`config.mk`:
```
export PLATFORM = ihp-sg13g2
export DESIGN_NAME = updown_count_ctrl
export DESIGN_NICKNAME = d
export VERILOG_FILES = /design/src/rtl/updown_ctrl_pkg.sv /design/src/rtl/updown_counter_core.sv /design/src/rtl/updown_count_ctrl.sv
export SDC_FILE = /design/constraint.sdc
export NUM_CORES = 1
export LEC_CHECK = 0
export BUFFER_PORTS_ARGS = -buffer_cell sg13g2_buf_2
export CAP_MARGIN = 20
export CELL_PAD_IN_SITES_DETAIL_PLACEMENT = 1
export CELL_PAD_IN_SITES_GLOBAL_PLACEMENT = 1
export CORE_ASPECT_RATIO = 0.9
export CORE_MARGIN = 24
export CORE_UTILIZATION = 39
export DETAILED_ROUTE_END_ITERATION = 16
export PLACE_DENSITY_LB_ADDON = 0.1
export SETUP_SLACK_MARGIN = 0.05
export SYNTH_ARGS = -nofsm -noshare
export SYNTH_HDL_FRONTEND = slang
export SYNTH_SLANG_ARGS = --single-unit
```
`constraint.sdc`:
```
create_clock -name clk -period 0.8 [get_ports clk]
set_input_delay 0.16 -clock clk [delete_from_list [all_inputs] [get_ports clk]]
set_output_delay 0.16 -clock clk [all_outputs]
set_load 0.01 [all_outputs]
```
`src/rtl/updown_ctrl_pkg.sv`:
```
// Shared op-codes, FSM state encoding and direction constants for the
// up/down counter sequencer.
package updown_ctrl_pkg;

  localparam int unsigned OP_W = 2;

  localparam logic [OP_W-1:0] OP_LOAD     = 2'b00;
  localparam logic [OP_W-1:0] OP_UP       = 2'b01;
  localparam logic [OP_W-1:0] OP_DOWN     = 2'b10;
  localparam logic [OP_W-1:0] OP_PINGPONG = 2'b11;

  localparam logic DIR_UP   = 1'b0;
  localparam logic DIR_DOWN = 1'b1;

  typedef enum logic {
    IDLE = 1'b0,
    RUN  = 1'b1
  } state_e;

endpackage

```
`src/rtl/updown_counter_core.sv`:
```
// Counter datapath register: parallel load (priority) or one modulo step
// per enabled edge. Flags describe the current value and the pending step.
module updown_counter_core
  import updown_ctrl_pkg::*;
#(
  parameter int unsigned WIDTH = 3
) (
  input  logic             clk,
  input  logic             reset,
  input  logic             en,
  input  logic             dir,
  input  logic             ld,
  input  logic [WIDTH-1:0] ld_val,
  output logic [WIDTH-1:0] count,
  output logic             at_max,
  output logic             at_zero,
  output logic             wrap_next
);

  logic [WIDTH-1:0] count_q, count_d;

  always_comb begin
    count_d = count_q;
    if (ld) begin
      count_d = ld_val;
    end else if (en) begin
      count_d = (dir == DIR_DOWN) ? count_q - WIDTH'(1) : count_q + WIDTH'(1);
    end
  end

  always_ff @(posedge clk) begin
    if (reset) count_q <= '0;
    else       count_q <= count_d;
  end

  assign count     = count_q;
  assign at_max    = (count_q == {WIDTH{1'b1}});
  assign at_zero   = (count_q == '0);
  // A step crosses the modulo boundary when it leaves max upward or zero downward.
  assign wrap_next = en && !ld && ((dir == DIR_UP) ? at_max : at_zero);

endmodule

```
`src/rtl/updown_count_ctrl.sv`:
```
// Command sequencer for the up/down counter: accepts LOAD/UP/DOWN/PINGPONG
// over valid/ready, steps once per clock and reports done/wrap/aborted.
module updown_count_ctrl
  import updown_ctrl_pkg::*;
#(
  parameter int unsigned WIDTH  = 3,
  parameter int unsigned STEP_W = 8
) (
  input  logic              clk,
  input  logic              reset,
  input  logic              cmd_valid,
  output logic              cmd_ready,
  input  logic [OP_W-1:0]   cmd_op,
  input  logic [STEP_W-1:0] cmd_arg,
  input  logic              abort,
  output logic [WIDTH-1:0]  count,
  output logic              mode,
  output logic              busy,
  output logic              done,
  output logic              wrap,
  output logic              aborted
);

  state_e            state_q, state_d;
  logic [STEP_W-1:0] rem_q, rem_d;
  logic              mode_q, mode_d;
  logic              pp_q, pp_d;
  logic              done_q, done_d;
  logic              wrap_q;
  logic              aborted_q, aborted_d;

  logic              core_en, core_dir, core_ld;
  logic              at_max, at_zero, wrap_next;
  logic              accept, n_zero;

  assign accept = cmd_valid && (state_q == IDLE);
  assign n_zero = (cmd_arg == '0);

  updown_counter_core #(.WIDTH(WIDTH)) u_core (
    .clk       (clk),
    .reset     (reset),
    .en        (core_en),
    .dir       (core_dir),
    .ld        (core_ld),
    .ld_val    (cmd_arg[WIDTH-1:0]),
    .count     (count),
    .at_max    (at_max),
    .at_zero   (at_zero),
    .wrap_next (wrap_next)
  );

  always_ff @(posedge clk) begin
    if (reset) state_q <= IDLE;
    else       state_q <= state_d;
  end

  always_comb begin
    state_d = state_q;
    case (state_q)
      IDLE: if (accept && cmd_op != OP_LOAD && !n_zero) state_d = RUN;
      RUN:  if (abort || rem_q == STEP_W'(1))           state_d = IDLE;
      default: state_d = IDLE;
    endcase
  end

  always_comb begin
    core_en   = 1'b0;
    core_dir  = mode_q;
    core_ld   = 1'b0;
    mode_d    = mode_q;
    rem_d     = rem_q;
    pp_d      = pp_q;
    done_d    = 1'b0;
    aborted_d = 1'b0;
    case (state_q)
      IDLE: begin
        if (accept) begin
          case (cmd_op)
            OP_LOAD: begin
              core_ld = 1'b1;
              done_d  = 1'b1;
            end
            OP_UP, OP_DOWN: begin
              mode_d = (cmd_op == OP_DOWN) ? DIR_DOWN : DIR_UP;
              done_d = n_zero;
              rem_d  = cmd_arg;
              pp_d   = 1'b0;
            end
            default: begin
              done_d = n_zero;
              rem_d  = cmd_arg;
              pp_d   = 1'b1;
            end
          endcase
        end
      end
      RUN: begin
        if (abort) begin
          aborted_d = 1'b1;
          rem_d     = '0;
        end else begin
          core_en = 1'b1;
          // Ping-pong reverses at the end stops instead of wrapping.
          if (pp_q && mode_q == DIR_UP && at_max) begin
            core_dir = DIR_DOWN;
            mode_d   = DIR_DOWN;
          end else if (pp_q && mode_q == DIR_DOWN && at_zero) begin
            core_dir = DIR_UP;
            mode_d   = DIR_UP;
          end
          rem_d  = rem_q - STEP_W'(1);
          done_d = (rem_q == STEP_W'(1));
        end
      end
      default: ;
    endcase
  end

  always_ff @(posedge clk) begin
    if (reset) begin
      rem_q     <= '0;
      mode_q    <= DIR_UP;
      pp_q      <= 1'b0;
      done_q    <= 1'b0;
      wrap_q    <= 1'b0;
      aborted_q <= 1'b0;
    end else begin
      rem_q     <= rem_d;
      mode_q    <= mode_d;
      pp_q      <= pp_d;
      done_q    <= done_d;
      wrap_q    <= wrap_next;
      aborted_q <= aborted_d;
    end
  end

  assign cmd_ready = (state_q == IDLE);
  assign busy      = (state_q == RUN);
  assign mode      = mode_q;
  assign done      = done_q;
  assign wrap      = wrap_q;
  assign aborted   = aborted_q;

endmodule

```
* Word level (Yosys, flattened, before mapping) *
Index checks and enable logic that the tools add are counted.
W data, S select, Z words.

operators by class
  $add $sub $neg = 3
  eq/ne operators = 7
  muxes and demuxes = 30
  bitwise logic cells = 3
  reduce and logical (&&, ||, !) cells = 22

operators by type and width
  cell                   count
  $mux W8                3
  $mux W1                19
  $pmux W8 S2            1
  $logic_and A1 B1 Y1    9
  $mux W3                3
  $eq A8 B1 Y1 const B   1
  $logic_not A8 Y1       1
  $pmux W1 S2            4
  $sub A8 B1 Y8 const B  1
  $ne A2 B1 Y1 const B   2
  $reduce_and A2 Y1      2
  $reduce_bool A2 Y1     2
  $reduce_or A2 Y1       2
  $add A3 B1 Y3 const B  1
  $eq A3 B3 Y1 const B   1
  $logic_not A3 Y1       1
  $not A1 Y1             3
  $reduce_and A3 Y1      1
  $sub A3 B1 Y3 const B  1
  $eq A2 B1 Y1 const B   1
  $eq A2 B2 Y1 const B   1
  $logic_not A1 Y1       2
  $logic_not A2 Y1       1
  $ne A2 B2 Y1 const B   1
  $logic_or A1 B1 Y1     1

storage, ports and cells
  register bits after elaboration = 17
  input bits = 14
  output and inout bits = 9
  logic and storage cells = 73

* Depth between registers and ports, before layout *
Gate-level depths: netlist of run 1.

  depth after elaboration = 9
  mapped depth = 6
  depth with buffers taken out = 5

* Modules after synthesis *
From an unflattened synthesis of run 1, not the netlist that was laid out.

second synthesis, totals
  cell total of the unflattened synthesis = 138
  area, all modules = 2,012.0 um2

modules (own cells, without submodules)
  module               instances  cells an instance  area an instance (um2)  seq. area each (um2)
  updown_count_ctrl    1          109                1,612.9                 685.8
  updown_counter_core  1          29                 399.1                   147.0

* Worst setup path after synthesis of run 1 *
Ideal clock, no wire load.

  path type = register to register
  from = register state_q, in the netlist busy
  to = register rem_q[5]
  setup time = 0.124 ns
  data arrival time = 0.765 ns
  data required time = 0.676 ns
  path slack = -0.090 ns
  stages on the path, launching flop included = 6
  buffers on the path = 0
  period minus slack after synthesis = 0.890 ns
  path through = dfrbpq_1 -> nor2b_2 -> and2_2 -> a22oi_1 -> or2_1 -> a21oi_2

on the way
  longest elaborated chain between the ends = 4
  elaborated cells between the ends (all ways) = 6
  those cells by class = 2 x eq/ne; 1 x mux; 1 x bitwise; 2 x reduce/logical

RTL lines
  what                                line                      RTL
  from (decl)                         updown_count_ctrl.sv:24   state_e state_q, state_d;
  from (signal assigned)              updown_count_ctrl.sv:54   else state_q <= state_d;
  $not A1 Y1                          -
  $logic_and A1 B1 Y1                 updown_count_ctrl.sv:36   assign accept = cmd_valid && (state_q == IDLE);
  $ne A2 B1 Y1 (no source line)       -
  $reduce_and A2 Y1 (no source line)  -
  to (signal assigned)                updown_count_ctrl.sv:128  rem_q <= rem_d;
  to (decl)                           updown_count_ctrl.sv:25   logic [STEP_W-1:0] rem_q, rem_d;

Several ways; a longest one is shown, not always the timed one.
A chain may end at the register's enable or synchronous reset.

* Final worst setup path of run 1 *
  from = register state_q, in the netlist busy
  to = register state_q, in the netlist busy

on the way
  longest elaborated chain between the ends = 6

RTL lines
  what                               line                     RTL
  $not A1 Y1                         -
  $logic_and A1 B1 Y1                updown_count_ctrl.sv:36
  $logic_and A1 B1 Y1 (2 in series)  updown_count_ctrl.sv:60  IDLE: if (accept && cmd_op != OP_LOAD && !n_zero) state_d = RUN;
  $mux W1                            updown_count_ctrl.sv:60
  $pmux W1 S2 *                      updown_count_ctrl.sv:59  case (state_q)

Mark *: on every way between the ends. The rest lies on a longest branch, timed or not.

==> results.md, run 1 <==
Logic synthesis:
- The fraction of the mapped netlist area in compound gates is 0.244.
- The share of the Yosys chip area taken by registers is 0.421.
- In this run, distinct cell masters in the synthesized netlist total 31.
- The post-synthesis cell count is 134.
- After synthesis the netlist holds a flip-flop and latch count of 17.
- By area the synthesized netlist is led by sg13g2_dfrbpq_1 42%, sg13g2_o21ai_1 7.8%, sg13g2_a22oi_1 6.0%.
- The mean area per synthesized cell is 14.8 µm².
- The share of synthesized cell area in and, or, nand and nor gates is 0.291.
- Summing every instance area after synthesis gives 1980 µm².
- For this run, the number of Yosys warnings is 1.
- The share of the synthesized area in the top cell type is 0.421.
- The mux cell area share after synthesis is 0.
- After synthesis, the largest family of logic cells by area is simple AND/OR/NAND/NOR gates.
- The post-synthesis xor/xnor area fraction is 0.
- The cell accounting for the most synthesized area is sg13g2_dfrbpq_1.

Place:
- The number of cells in the design after placement is 224.
- The HPWL after detailed placement is 4540 µm.
- OpenSTA, run right after detailed placement, puts the worst setup slack at -144 ps.
- The total of buffers placed on input and output ports is 22.
- The congestion estimate from routability-driven global placement came to 0.521.
- The standard cell area after detailed placement is 2690 µm².

STA:
- After layout, the minimum clock period comes to 962 ps.
- Setup repair after global routing could not meet its margin everywhere.
- Between clock sinks in the finished design, the worst skew comes to 5.29 ps.
- The final worst slack is -162 ps.
- The transition time of the tightest slew-check pin is 191 ps.
- In the finished design, the share of the clock period the worst path needs comes to 1.20.
- Setup violations remaining at the end of the flow were counted as 18.
- The maximum achievable frequency is 1040 MHz.
- The accumulated negative setup slack is -1670 ps.
- The relative slew slack is 0.924.
- The number of max-fanout violations in the final report is 0.
- The number of slew-limit violations in the final report is 0.
- The hold violation total from the final report is 0.
- Hold is met by 188 ps.

Clock network:
- Buffers inserted during clock tree synthesis total 5.
- CTS placed an instance of sg13g2_buf_4 at the clock tree root.
- The H-tree depth reported by CTS is 2.
- TritonCTS built the clock tree.
- The number of clock sinks is 17.
- The maximum root-to-sink buffer count is 2.
- The hold buffer count at CTS is 0.
- The later pin in the worst-skew pair is clocked with a latency of 190 ps.
- The CTS clock-pin slew for the worst setup and hold paths is 40 ps.

Global route:
- The all-layer global routing usage is 0.0584.
- The first global-routing pass estimated 9440 µm of wire.
- The via count of the first global-routing pass was 1441.
- The largest net degree at the start of global routing is 9.
- The number of antenna violations at the first check in global routing is 0.
- The total global routing overflow is 0.

Detailed routing:
- In the routed layout, each cell is associated on average with a via count of 6.14.
- The detailed router finished its first iteration with 144 violations.
- The routed length per instance is 28.4 µm.
- The routed length on Metal2 is 3690 µm.
- The residual antenna-violating net count after detailed routing is 0.
- The first-pass iteration count of the detailed router is 4.
- The routed design uses 2570 µm of Metal3 wire.
- The total length of routed Metal4 wires is 718 µm.
- The total vias in the final route is 1510.
- The total wire length after detailed routing is 6990 µm.
- The number of design rule violations left after detail routing is 0.

Worst setup path:
- At the worst endpoint, the required time is 860 ps.
- STA classifies the critical path endpoint as a register.
- The worst register-to-register path begins at busy$_SDFF_PP0_.
- The most critical setup path has its endpoint at busy$_SDFF_PP0_.
- The type of the worst setup path is reg2reg.
- Along the worst path, the maximum fanout reaches 6.
- The worst reg-to-reg path cell count is 6.
- The source of the critical timing path is busy$_SDFF_PP0_.
- STA classifies the critical path startpoint as a register.
- The setup slack on the worst flop-to-flop path is -160 ps.
- The endpoint identified for the worst register-to-register timing path is busy$_SDFF_PP0_.
- STA puts the critical path data arrival time at 1020 ps.

Die:
- The total number of tap cells is 0.
- After floorplanning, the core was divided into 17 placement rows.
- The number of primary I/O pins is 23.
- In this run the vertical extent of the chip is 116 µm.
- The initial utilization of the core area, before any placement, comes to 0.411.
- The total area inside the core boundary comes to 4810 µm².
- The total die area is 14200 µm².
- The die is 123 µm wide.

Min path:
- In this run the worst hold path is classified as in2reg.

Pwr:
- Dividing total power by cell area gives a power density of 706 nW/µm².
- The cell leakage power is 89.2 nW.
- VDD sags by at most 7.28 mV.
- The post-layout total power is 2.33 mW.

Cells and area:
- The count of non-filler cells in the finished layout is 246.
- The fraction of the core area covered by cells at the end of the flow is 0.685.
- The net count of the finished layout is 259.
- The final standard cell area without fillers is 3290 µm².
- The count of inserted antenna diode cells is 0.
- Relative to the synthesized area, the layout overhead comes to 66.5%.
- Of the cells placed in the final design, the portion with a size suffix greater than 1 is 0.329.
- The top cell types in the final layout, fill and taps aside, are 48 x sg13g2_buf_1, 28 x sg13g2_buf_2, 17 x sg13g2_o21ai_1, 17 x sg13g2_tiehi, 13 x sg13g2_buf_8.
- Leaving out fill and tap cells, the most frequent cell in the layout is sg13g2_buf_1.

Outcome:
- The final reports fail on negative setup slack.
- The flow ran to the end, but the final reports show violations.

Job:
- Max-cap violations in this run came to 0.
worst max-delay path, stage by stage (launching register included):
cell	delay [ps]
sg13g2_dfrbpq_2	220
sg13g2_buf_1	90
sg13g2_nand2b_1	110
sg13g2_buf_2	100
sg13g2_nor2_1	110
sg13g2_a22oi_1	120
sg13g2_nor2_1	90
cell usage after synthesis:
library cell,instances
sg13g2_tiehi,1
sg13g2_nand3_1,4
sg13g2_nor4_1,4
sg13g2_buf_1,2
sg13g2_nand4_1,2
sg13g2_buf_8,1
sg13g2_inv_2,1
sg13g2_or2_1,3
sg13g2_nor2_1,9
sg13g2_and2_2,1
sg13g2_buf_4,1
sg13g2_dfrbpq_1,17
sg13g2_nor3_1,6
sg13g2_o21ai_1,17
sg13g2_a21oi_2,1
sg13g2_nor2_2,1
sg13g2_a22oi_1,11
sg13g2_nor3_2,2
sg13g2_a21o_1,4
sg13g2_a221oi_1,3
sg13g2_nand2b_1,6
sg13g2_nand2_2,1
sg13g2_nand2_1,4
sg13g2_nand3b_1,4
sg13g2_and2_1,2
sg13g2_nor2b_1,8
sg13g2_nor2b_2,1
sg13g2_inv_1,4
sg13g2_and3_1,1
sg13g2_a21oi_1,11
sg13g2_or2_2,1
final cells by class:
cell class	instances	area, µm²
clock buffers	5	72.6
tie cells	17	123
flip-flops and latches	17	846
inverters	5	56.2
fillers	341	1520
multi-input cells	107	1140
clock inverters	3	16.3
repair buffers	92	1050
power by group:
part	total [mW]	switching, mW	internal, mW
combinational	0.607	0.289	0.318
clock	0.462	0.221	0.241
sequential	1.26	0.0319	1.23
total	2.33	0.542	1.78
state kept, by name (all words and copies together), names as in the netlist:
name and count:
wrap 1, rem_q 8, pp_q 1, mode 1, u_core.count 3, done 1
busy 1, aborted 1
cells by family (layout without fill, tap and decap cells):
logic type | after synthesis | in the layout
buffers and inverters | 9 | 105
other | 1 | 17
AOI/OAI and AO/OA | 47 | 47
and+or+nand+nor | 60 | 60
DFF | 17 | 17
per-layer routing:
layer | GRT usage | vias up | share of wire
Metal1 | - | 721 | -
Metal2 | 0.160 | 691 | 0.53
Metal3 | 0.0817 | 96 | 0.37
Metal4 | 0.00159 | 2 | 0.10
Metal5 | 0 | - | 0.0013
worst min-delay path by stage:
stage | from | endpoint | slack, ps | cells after the start
CTS | reset | wrap$_SDFF_PP0_ | 180 | 2
global route | reset | wrap$_SDFF_PP0_ | 190 | 2
global placement | reset | wrap$_SDFF_PP0_ | 370 | 2
detailed placement | rem_q[5]$_SDFFE_PP0P_ | rem_q[5]$_SDFFE_PP0P_ | 370 | 3
finish | reset | wrap$_SDFF_PP0_ | 190 | 2
floorplan | cmd_valid | pp_q$_SDFFE_PP0P_ | 270 | 2
timing repair:
action / in CTS / in global routing
endpoints found under the setup margin: 20 / 20
setup buffers: 6 / 9
pin swaps: 13 / 18
gates cloned: 0 / 0
resized for setup: 30 / 23
No activity file was read; power rests on OpenSTA's default activity.
==> run 2: changes to the inputs <==
- CORE_UTILIZATION: 39 -> 41
- clock period: 0.8 -> 0.9 ns (I/O delays scaled with it)
==> results.md, run 2 (same netlist as run 1, synthesis figures left out) <==
Outcome:
- The run finished, with violations left.
- The checks that failed: negative setup slack.

Cells and area:
- The number of flip-flops under the largest register name is 8 (unchanged).
- The register with the most flip-flops is rem_q.
- The share of cells above drive strength 1 is 0.321 (-0.00817).
- The fraction of the core area covered by cells at the end of the flow is 0.633 (-0.0515).
- The final standard cell area without fillers was 2790 µm² (-15%).
- The most common cell after layout, fill and taps aside is sg13g2_buf_2.
- The library cells used most frequently in the layout, excluding fill and tap cells, are 30 x sg13g2_buf_2, 29 x sg13g2_buf_1, 17 x sg13g2_o21ai_1, 17 x sg13g2_tiehi, 11 x sg13g2_a22oi_1.
- The net count of the finished layout is 231 (-11%).
- The count of inserted antenna diode cells is 0 (unchanged).
- The synthesis-to-layout area growth is 41.2%.

Pwr:
- The cell leakage power came to 89.9 nW (+0.74%).
- The maximum ir drop on the vdd rail is 5.06 mV (-30%).
- The combinational power share is 0.201 (-0.060).
- The switching power summed over all nets is 0.422 mW (-22%).
- The clock share of power was 0.212 (+0.014).
- The sequential group share of total power is 0.587 (+0.046).
- The switching power as a share of total power is 0.221 (-0.0122).
- The internal power consumption is 1.49 mW (-16%).
- The total power density per cell area is 685 nW/µm² (-3.0%).

Min path:
- The path class of the lowest-slack min-delay path is in2reg.

Worst setup path:
- The setup slack on the worst flop-to-flop path is 0 ps (+160 ps).
- The type of the worst setup path is reg2out.
- The largest fanout on the critical path was 7 (+1).
- The data required time of the critical path was 720 ps (-140 ps).
- The worst setup path is captured at an output port.
- The startpoint class of the critical path is a register.
- The worst path arrival time is 730 ps (-290 ps).

Die:
- The y dimension of the die is 114 µm (-1.4%).
- The number of primary I/O pins is 23 (unchanged).
- The floorplan core area is 4410 µm² (-8.3%).
- The overall die width came to 121 µm (-1.5%).
- The total number of placement rows is 16 (-1).
- The total number of tap cells is 0 (unchanged).
- The total die area is 13800 µm² (-2.9%).
- The starting density of the core came to 0.449 (+0.0372).

Clock network:
- The maximum root-to-sink buffer count came to 2 (unchanged).
- The H-tree depth reported by CTS is 2 (unchanged).
- The hold buffer count at CTS is 0 (unchanged).
- The worst-skew pair later-pin latency is 190 ps (about the same).
- The number of buffers created by CTS is 5 (unchanged).
- The clock tree from TritonCTS is built.
- The CTS clock-pin slew for the worst setup and hold paths came to 40 ps (about the same).
- The clock tree root driver cell is sg13g2_buf_4.
- The number of clock sinks is 17 (unchanged).

STA:
- The clock skew is 3.99 ps (-1.31 ps).
- Setup repair after global routing could not meet its margin everywhere.
- The maximum achievable frequency is 1100 MHz.
- The number of setup violations in the final report is 1 (-17).
- The post-layout minimum cycle time is 907 ps.
- The period utilization is 1.01.
- The hold violation total from the final report is 0 (unchanged).
- The final worst slack was -6.50 ps (+156 ps).
- The number of slew-limit violations in the final report was 0 (unchanged).
- The transition time of the tightest slew-check pin came to 189 ps (-1.55 ps).
- The number of max-fanout violations in the final report is 0 (unchanged).
- The relative slew slack was 0.924 (about the same).

Detailed routing:
- The number of design-rule violations left by the first detailed-router iteration is 77 (-47%).
- The number of design rule violations left after detail routing is 0 (unchanged).
- The residual antenna-violating net count after detailed routing is 0 (unchanged).
- The routed length on Metal2 is 2970 µm (-19%).
- The mean number of vias per cell is 5.99 (-2.4%).
- The routed length per instance came to 24.8 µm (-13%).
- The highest layer touched by signal routing is Metal4.
- The total length of routed Metal4 wires was 188 µm (-74%).
- The total vias in the final route is 1306 (-14%).
- The first-pass iteration count of the detailed router came to 4 (unchanged).
- The Metal3 wirelength from detailed routing is 2250 µm (-12%).
- The total wire length after detailed routing came to 5410 µm (-23%).

Global route:
- The via count of the first global-routing pass is 1288 (-11%).
- The number of antenna violations at the first check in global routing came to 0 (unchanged).
- The global-route wire length before repair is 8270 µm (-12%).
- The total global routing overflow is 0 (unchanged).
- The largest net degree at the start of global routing came to 9 (unchanged).
- The all-layer global routing usage was 0.0549 (-0.00353).

Job:
- The number of maximum-capacitance constraint violations was 0 (unchanged).

Place:
- The standard cell area after detailed placement came to 2480 µm² (-8.0%).
- The HPWL after detailed placement is 4040 µm (-11%).
- The final weighted congestion of routability-driven global placement came to 0.531 (+2.0%).
- The total of buffers placed on input and output ports is 22 (unchanged).
## run 2: metrics by stage
step                      setup TNS, ps  hold WS [ps]  setup WS, ps  power (mW)  std cells
after floorplan                       0           291          45.3        1.31        150
after global placement             -204           314         -56.3        1.43        198
after detailed placement           -421           322         -67.9        1.44        198
after CTS                             0           177          3.66        1.86        213
after global routing               -489           187         -59.7        2.00        218
final                             -6.50           185         -6.50        1.91        218
## run 2: worst paths after layout
path                                  end  cells after the start             startpoint
min                       wrap$_SDFF_PP0_                      2                  reset
max reg2reg  u_core.count[2]$_SDFFE_PP0P_                      6        busy$_SDFF_PP0_
min reg2reg         rem_q[4]$_SDFFE_PP0P_                      2  rem_q[4]$_SDFFE_PP0P_
max                                  busy                      4        busy$_SDFF_PP0_
## run 2: area by class of cell
| class | count | area [µm²] |
|---|---|---|
| inverter | 5 | 29.0 |
| timing repair buffer | 64 | 591 |
| multi-input combinational | 107 | 1110 |
| clock buffer | 5 | 72.6 |
| clock inverter | 3 | 16.3 |
| sequential | 17 | 849 |
| fill | 328 | 1620 |
| tie | 17 | 123 |
## run 2: repair_timing
action / CTS / global route
gates resized for setup: 11 / 21
pin swaps: 6 / 13
setup endpoints to repair: 11 / 17
setup buffers: 7 / 6
## run 2: power groups by stage
| stage | logic, mW | clock network, mW | registers (mW) |
|---|---|---|---|
| after floorplan | 0.181 | 0 | 1.13 |
| after global placement | 0.301 | 0 | 1.13 |
| after detailed placement | 0.312 | 0 | 1.13 |
| after CTS | 0.333 | 0.414 | 1.12 |
| after global routing | 0.421 | 0.454 | 1.13 |
| final | 0.385 | 0.405 | 1.12 |
## run 2: routing by layer
layer   up-vias  track usage
Metal5        -            0
Metal4        0            0
Metal3       49       0.0804
Metal2      600        0.147
Metal1      657            -
## run 2: worst max-delay path, stage by stage (launching register included)
cell             delay (ps)
sg13g2_dfrbpq_2         220
sg13g2_buf_2            100
sg13g2_buf_8             80
sg13g2_buf_8             70
sg13g2_buf_8             70
==> run 3: changes to the inputs <==
- TNS_END_PERCENT: not set -> 30
==> results.md, run 3 (same netlist as run 1, synthesis figures left out) <==
Worst setup path:
- The end of the worst register-to-register path is rem_q[7]$_SDFFE_PP0P_.
- The most repeated library cell on the critical path is sg13g2_o21ai_1.
- The worst path arrival time came to 970 ps (+240 ps).
- The setup slack on the worst flop-to-flop path was -6 ps (about the same).
- The worst setup path is launched from a register.
- The largest fanout on the critical path is 5 (-2).
- The largest stage delay on the critical path was 200 ps (-20 ps).
- The startpoint identified for the worst register-to-register timing path is rem_q[1]$_SDFFE_PP0P_.
- The type of the worst setup path is reg2reg.
- The type of element capturing the critical path is a register.
- The worst reg-to-reg path cell count is 6 (unchanged).
- The standard cell with the maximum stage delay on the critical path is sg13g2_dfrbpq_1.
- The critical path goes through nor3_2, buf_2, buf_1, a21oi_1, o21ai_1, o21ai_1.
- The data required time of the critical path came to 970 ps (+250 ps).

Clock network:
- The clock tree root driver cell is sg13g2_buf_4.
- The clock tree from TritonCTS is built.
- The H-tree depth reported by CTS is 2 (unchanged).
- The number of clock sinks came to 17 (unchanged).
- The number of buffers created by CTS is 5 (unchanged).
- The worst-skew pair later-pin latency was 190 ps (about the same).
- The maximum root-to-sink buffer count is 2 (unchanged).
- The CTS clock-pin slew for the worst setup and hold paths was 40 ps (about the same).

Cells and area:
- The count of non-filler cells in the finished layout was 210 (-3.7%).
- The synthesis-to-layout area growth is 34.4%.
- The register with the most flip-flops is rem_q.
- The net count of the finished layout is 223 (-3.5%).
- The share of cells above drive strength 1 is 0.295 (-0.0259).
- The library cells used most frequently in the layout, excluding fill and tap cells, are 29 x sg13g2_buf_2, 25 x sg13g2_buf_1, 17 x sg13g2_o21ai_1, 17 x sg13g2_tiehi.
- The number of flip-flops under the largest register name is 8 (unchanged).
- The most common cell after layout, fill and taps aside is sg13g2_buf_2.
- The final standard cell area without fillers is 2660 µm² (-4.8%).
- The count of inserted antenna diode cells is 0 (unchanged).

Global route:
- The global-route wire length before repair is 8060 µm (-2.6%).
- The all-layer global routing usage was 0.0536 (-0.00128).
- The number of antenna violations at the first check in global routing was 0 (unchanged).
- The via count of the first global-routing pass came to 1267 (-1.6%).
- The largest net degree at the start of global routing is 9 (unchanged).
- The total global routing overflow is 0 (unchanged).

Pwr:
- The maximum ir drop on the vdd rail is 6.62 mV (+31%).
- The sequential group share of total power was 0.598 (+0.011).
- The combinational power share is 0.186 (-0.015).
- The switching power summed over all nets is 0.413 mW (-2.1%).
- The clock share of power is 0.216 (+0.004).
- The internal power consumption is 1.46 mW (-2.0%).
- The total power density per cell area came to 705 nW/µm² (+2.9%).
- The switching power as a share of total power is 0.221 (-0.000295).
- The cell leakage power came to 99.3 nW (+11%).

Min path:
- The path with the worst hold slack has its endpoint at wrap$_SDFF_PP0_.
- The startpoint identified for the worst hold timing path is reset.
- The number of instances on the worst hold path was 2 (unchanged).
- In this run the worst hold path is classified as in2reg.

STA:
- The number of setup violations in the final report is 3 (+2).
- The relative slew slack is 0.925 (about the same).
- The transition time of the tightest slew-check pin was 187 ps (-2.27 ps).
- The clock skew was 4.13 ps (+0.139 ps).
- The accumulated negative setup slack is -8.80 ps (-2.30 ps).
- The final worst slack is -6.20 ps (+0.303 ps).
- The post-layout minimum cycle time was 906 ps (-0.303 ps).
- The number of max-fanout violations in the final report is 0 (unchanged).
- The period utilization is 1.01 (about the same).
- The maximum achievable frequency is 1100 MHz (about the same).
- The final hold slack was 180 ps (-5.53 ps).
- Setup repair after global routing could not meet its margin everywhere.
- The hold violation total from the final report is 0 (unchanged).
- The number of slew-limit violations in the final report is 0 (unchanged).

Die:
- The total number of tap cells came to 0 (unchanged).
- The total number of placement rows is 16 (unchanged).
- The floorplan core area was 4410 µm² (unchanged).
- The starting density of the core is 0.449 (unchanged).
- The y dimension of the die was 114 µm (unchanged).
- The total die area is 13800 µm² (unchanged).
- The overall die width came to 121 µm (unchanged).
- The number of primary I/O pins is 23 (unchanged).

Detailed routing:
- The total vias in the final route is 1239 (-5.1%).
- The first-pass iteration count of the detailed router came to 4 (unchanged).
- The number of design rule violations left after detail routing was 0 (unchanged).
- The residual antenna-violating net count after detailed routing is 0 (unchanged).
- The number of design-rule violations left by the first detailed-router iteration is 103 (+34%).
- The mean number of vias per cell is 5.90 (-1.5%).
- The routed length per instance is 24.3 µm (-2.1%).
- The total wire length after detailed routing is 5110 µm (-5.7%).

Place:
- The standard cell area after detailed placement is 2480 µm² (unchanged).
- The final weighted congestion of routability-driven global placement is 0.531 (unchanged).
- The number of cells in the design after placement was 198 (unchanged).
- The total of buffers placed on input and output ports is 22 (unchanged).
- The HPWL after detailed placement came to 4040 µm (unchanged).

Outcome:
- The flow ran to the end, but the final reports show violations.
- The checks that failed: negative setup slack.

Job:
- The number of maximum-capacitance constraint violations is 0 (unchanged).
[run 3: changes by cell type in the layout (fill, tap and decap cells not counted), moves of 2 or more]
| cell | previous run | this run |
|---|---|---|
| sg13g2_buf_1 | 29 | 25 |
| sg13g2_buf_8 | 4 | 0 |
| sg13g2_a21oi_1 | 9 | 11 |
| sg13g2_a21oi_2 | 3 | 1 |
| sg13g2_dfrbpq_1 | 8 | 10 |
| sg13g2_dfrbpq_2 | 9 | 7 |
[run 3: what timing repair did]
| action | in CTS | in global routing |
|---|---|---|
| setup endpoints to repair | 11 | 17 |
| setup buffers | 2 | 2 |
| pin swaps | 4 | 8 |
| hold buffers | 0 | 0 |
| gates resized for setup | 6 | 14 |
| cloned | 0 | 0 |
[run 3: worst max-delay path by stage]
| stage | startpoint | depth (start not counted) | to | slack, ps |
|---|---|---|---|---|
| after floorplan | busy$_SDFF_PP0_ | 5 | rem_q[5]$_SDFFE_PP0P_ | 50 |
| after global routing | busy$_SDFF_PP0_ | 5 | rem_q[5]$_SDFFE_PP0P_ | -60 |
| final | rem_q[1]$_SDFFE_PP0P_ | 6 | rem_q[7]$_SDFFE_PP0P_ | -6 |
| after CTS | busy$_SDFF_PP0_ | 6 | rem_q[3]$_SDFFE_PP0P_ | 4 |
| after global placement | cmd_op[0] | 6 | rem_q[4]$_SDFFE_PP0P_ | -60 |
| after detailed placement | cmd_op[0] | 5 | rem_q[4]$_SDFFE_PP0P_ | -70 |
[run 3: layout make-up]
| type | instances | area [µm²] |
|---|---|---|
| fillers | 329 | 1750 |
| multi-input cells | 107 | 1100 |
| flip-flops and latches | 17 | 846 |
| repair buffers | 56 | 474 |
| tie cells | 17 | 123 |
| clock buffers | 5 | 72.6 |
| inverters | 5 | 29.0 |
| clock inverters | 3 | 16.3 |
[run 3: routing by layer]
metal	wire length, µm	GRT usage
Metal2	2760	0.143
Metal3	2140	0.0796
Metal4	208	0
Metal5	0	0
[run 3: critical path: cells and delay by family (launching register included)]
family	cells	cell delay [ps]
DFF	1	200
and+or+nand+nor	1	120
AOI/OAI and AO/OA	3	240
buffers and inverters	2	220
[run 3: metrics by stage]
stage,power [mW],worst slack [ps],utilization
after detailed placement,1.44,-67.9,0.561
after global routing,1.96,-59.5,0.603
after CTS,1.86,3.66,0.589
after floorplan,1.31,45.3,-
final,1.87,-6.20,0.603
after global placement,1.43,-56.3,0.561
[run 3: power by group through the flow]
| stage | combinational (mW) | clock [mW] | sequential, mW |
|---|---|---|---|
| after global routing | 0.384 | 0.453 | 1.12 |
| after floorplan | 0.181 | 0 | 1.13 |
| after detailed placement | 0.312 | 0 | 1.13 |
| after global placement | 0.301 | 0 | 1.13 |
| final | 0.348 | 0.406 | 1.12 |
| after CTS | 0.325 | 0.414 | 1.12 |
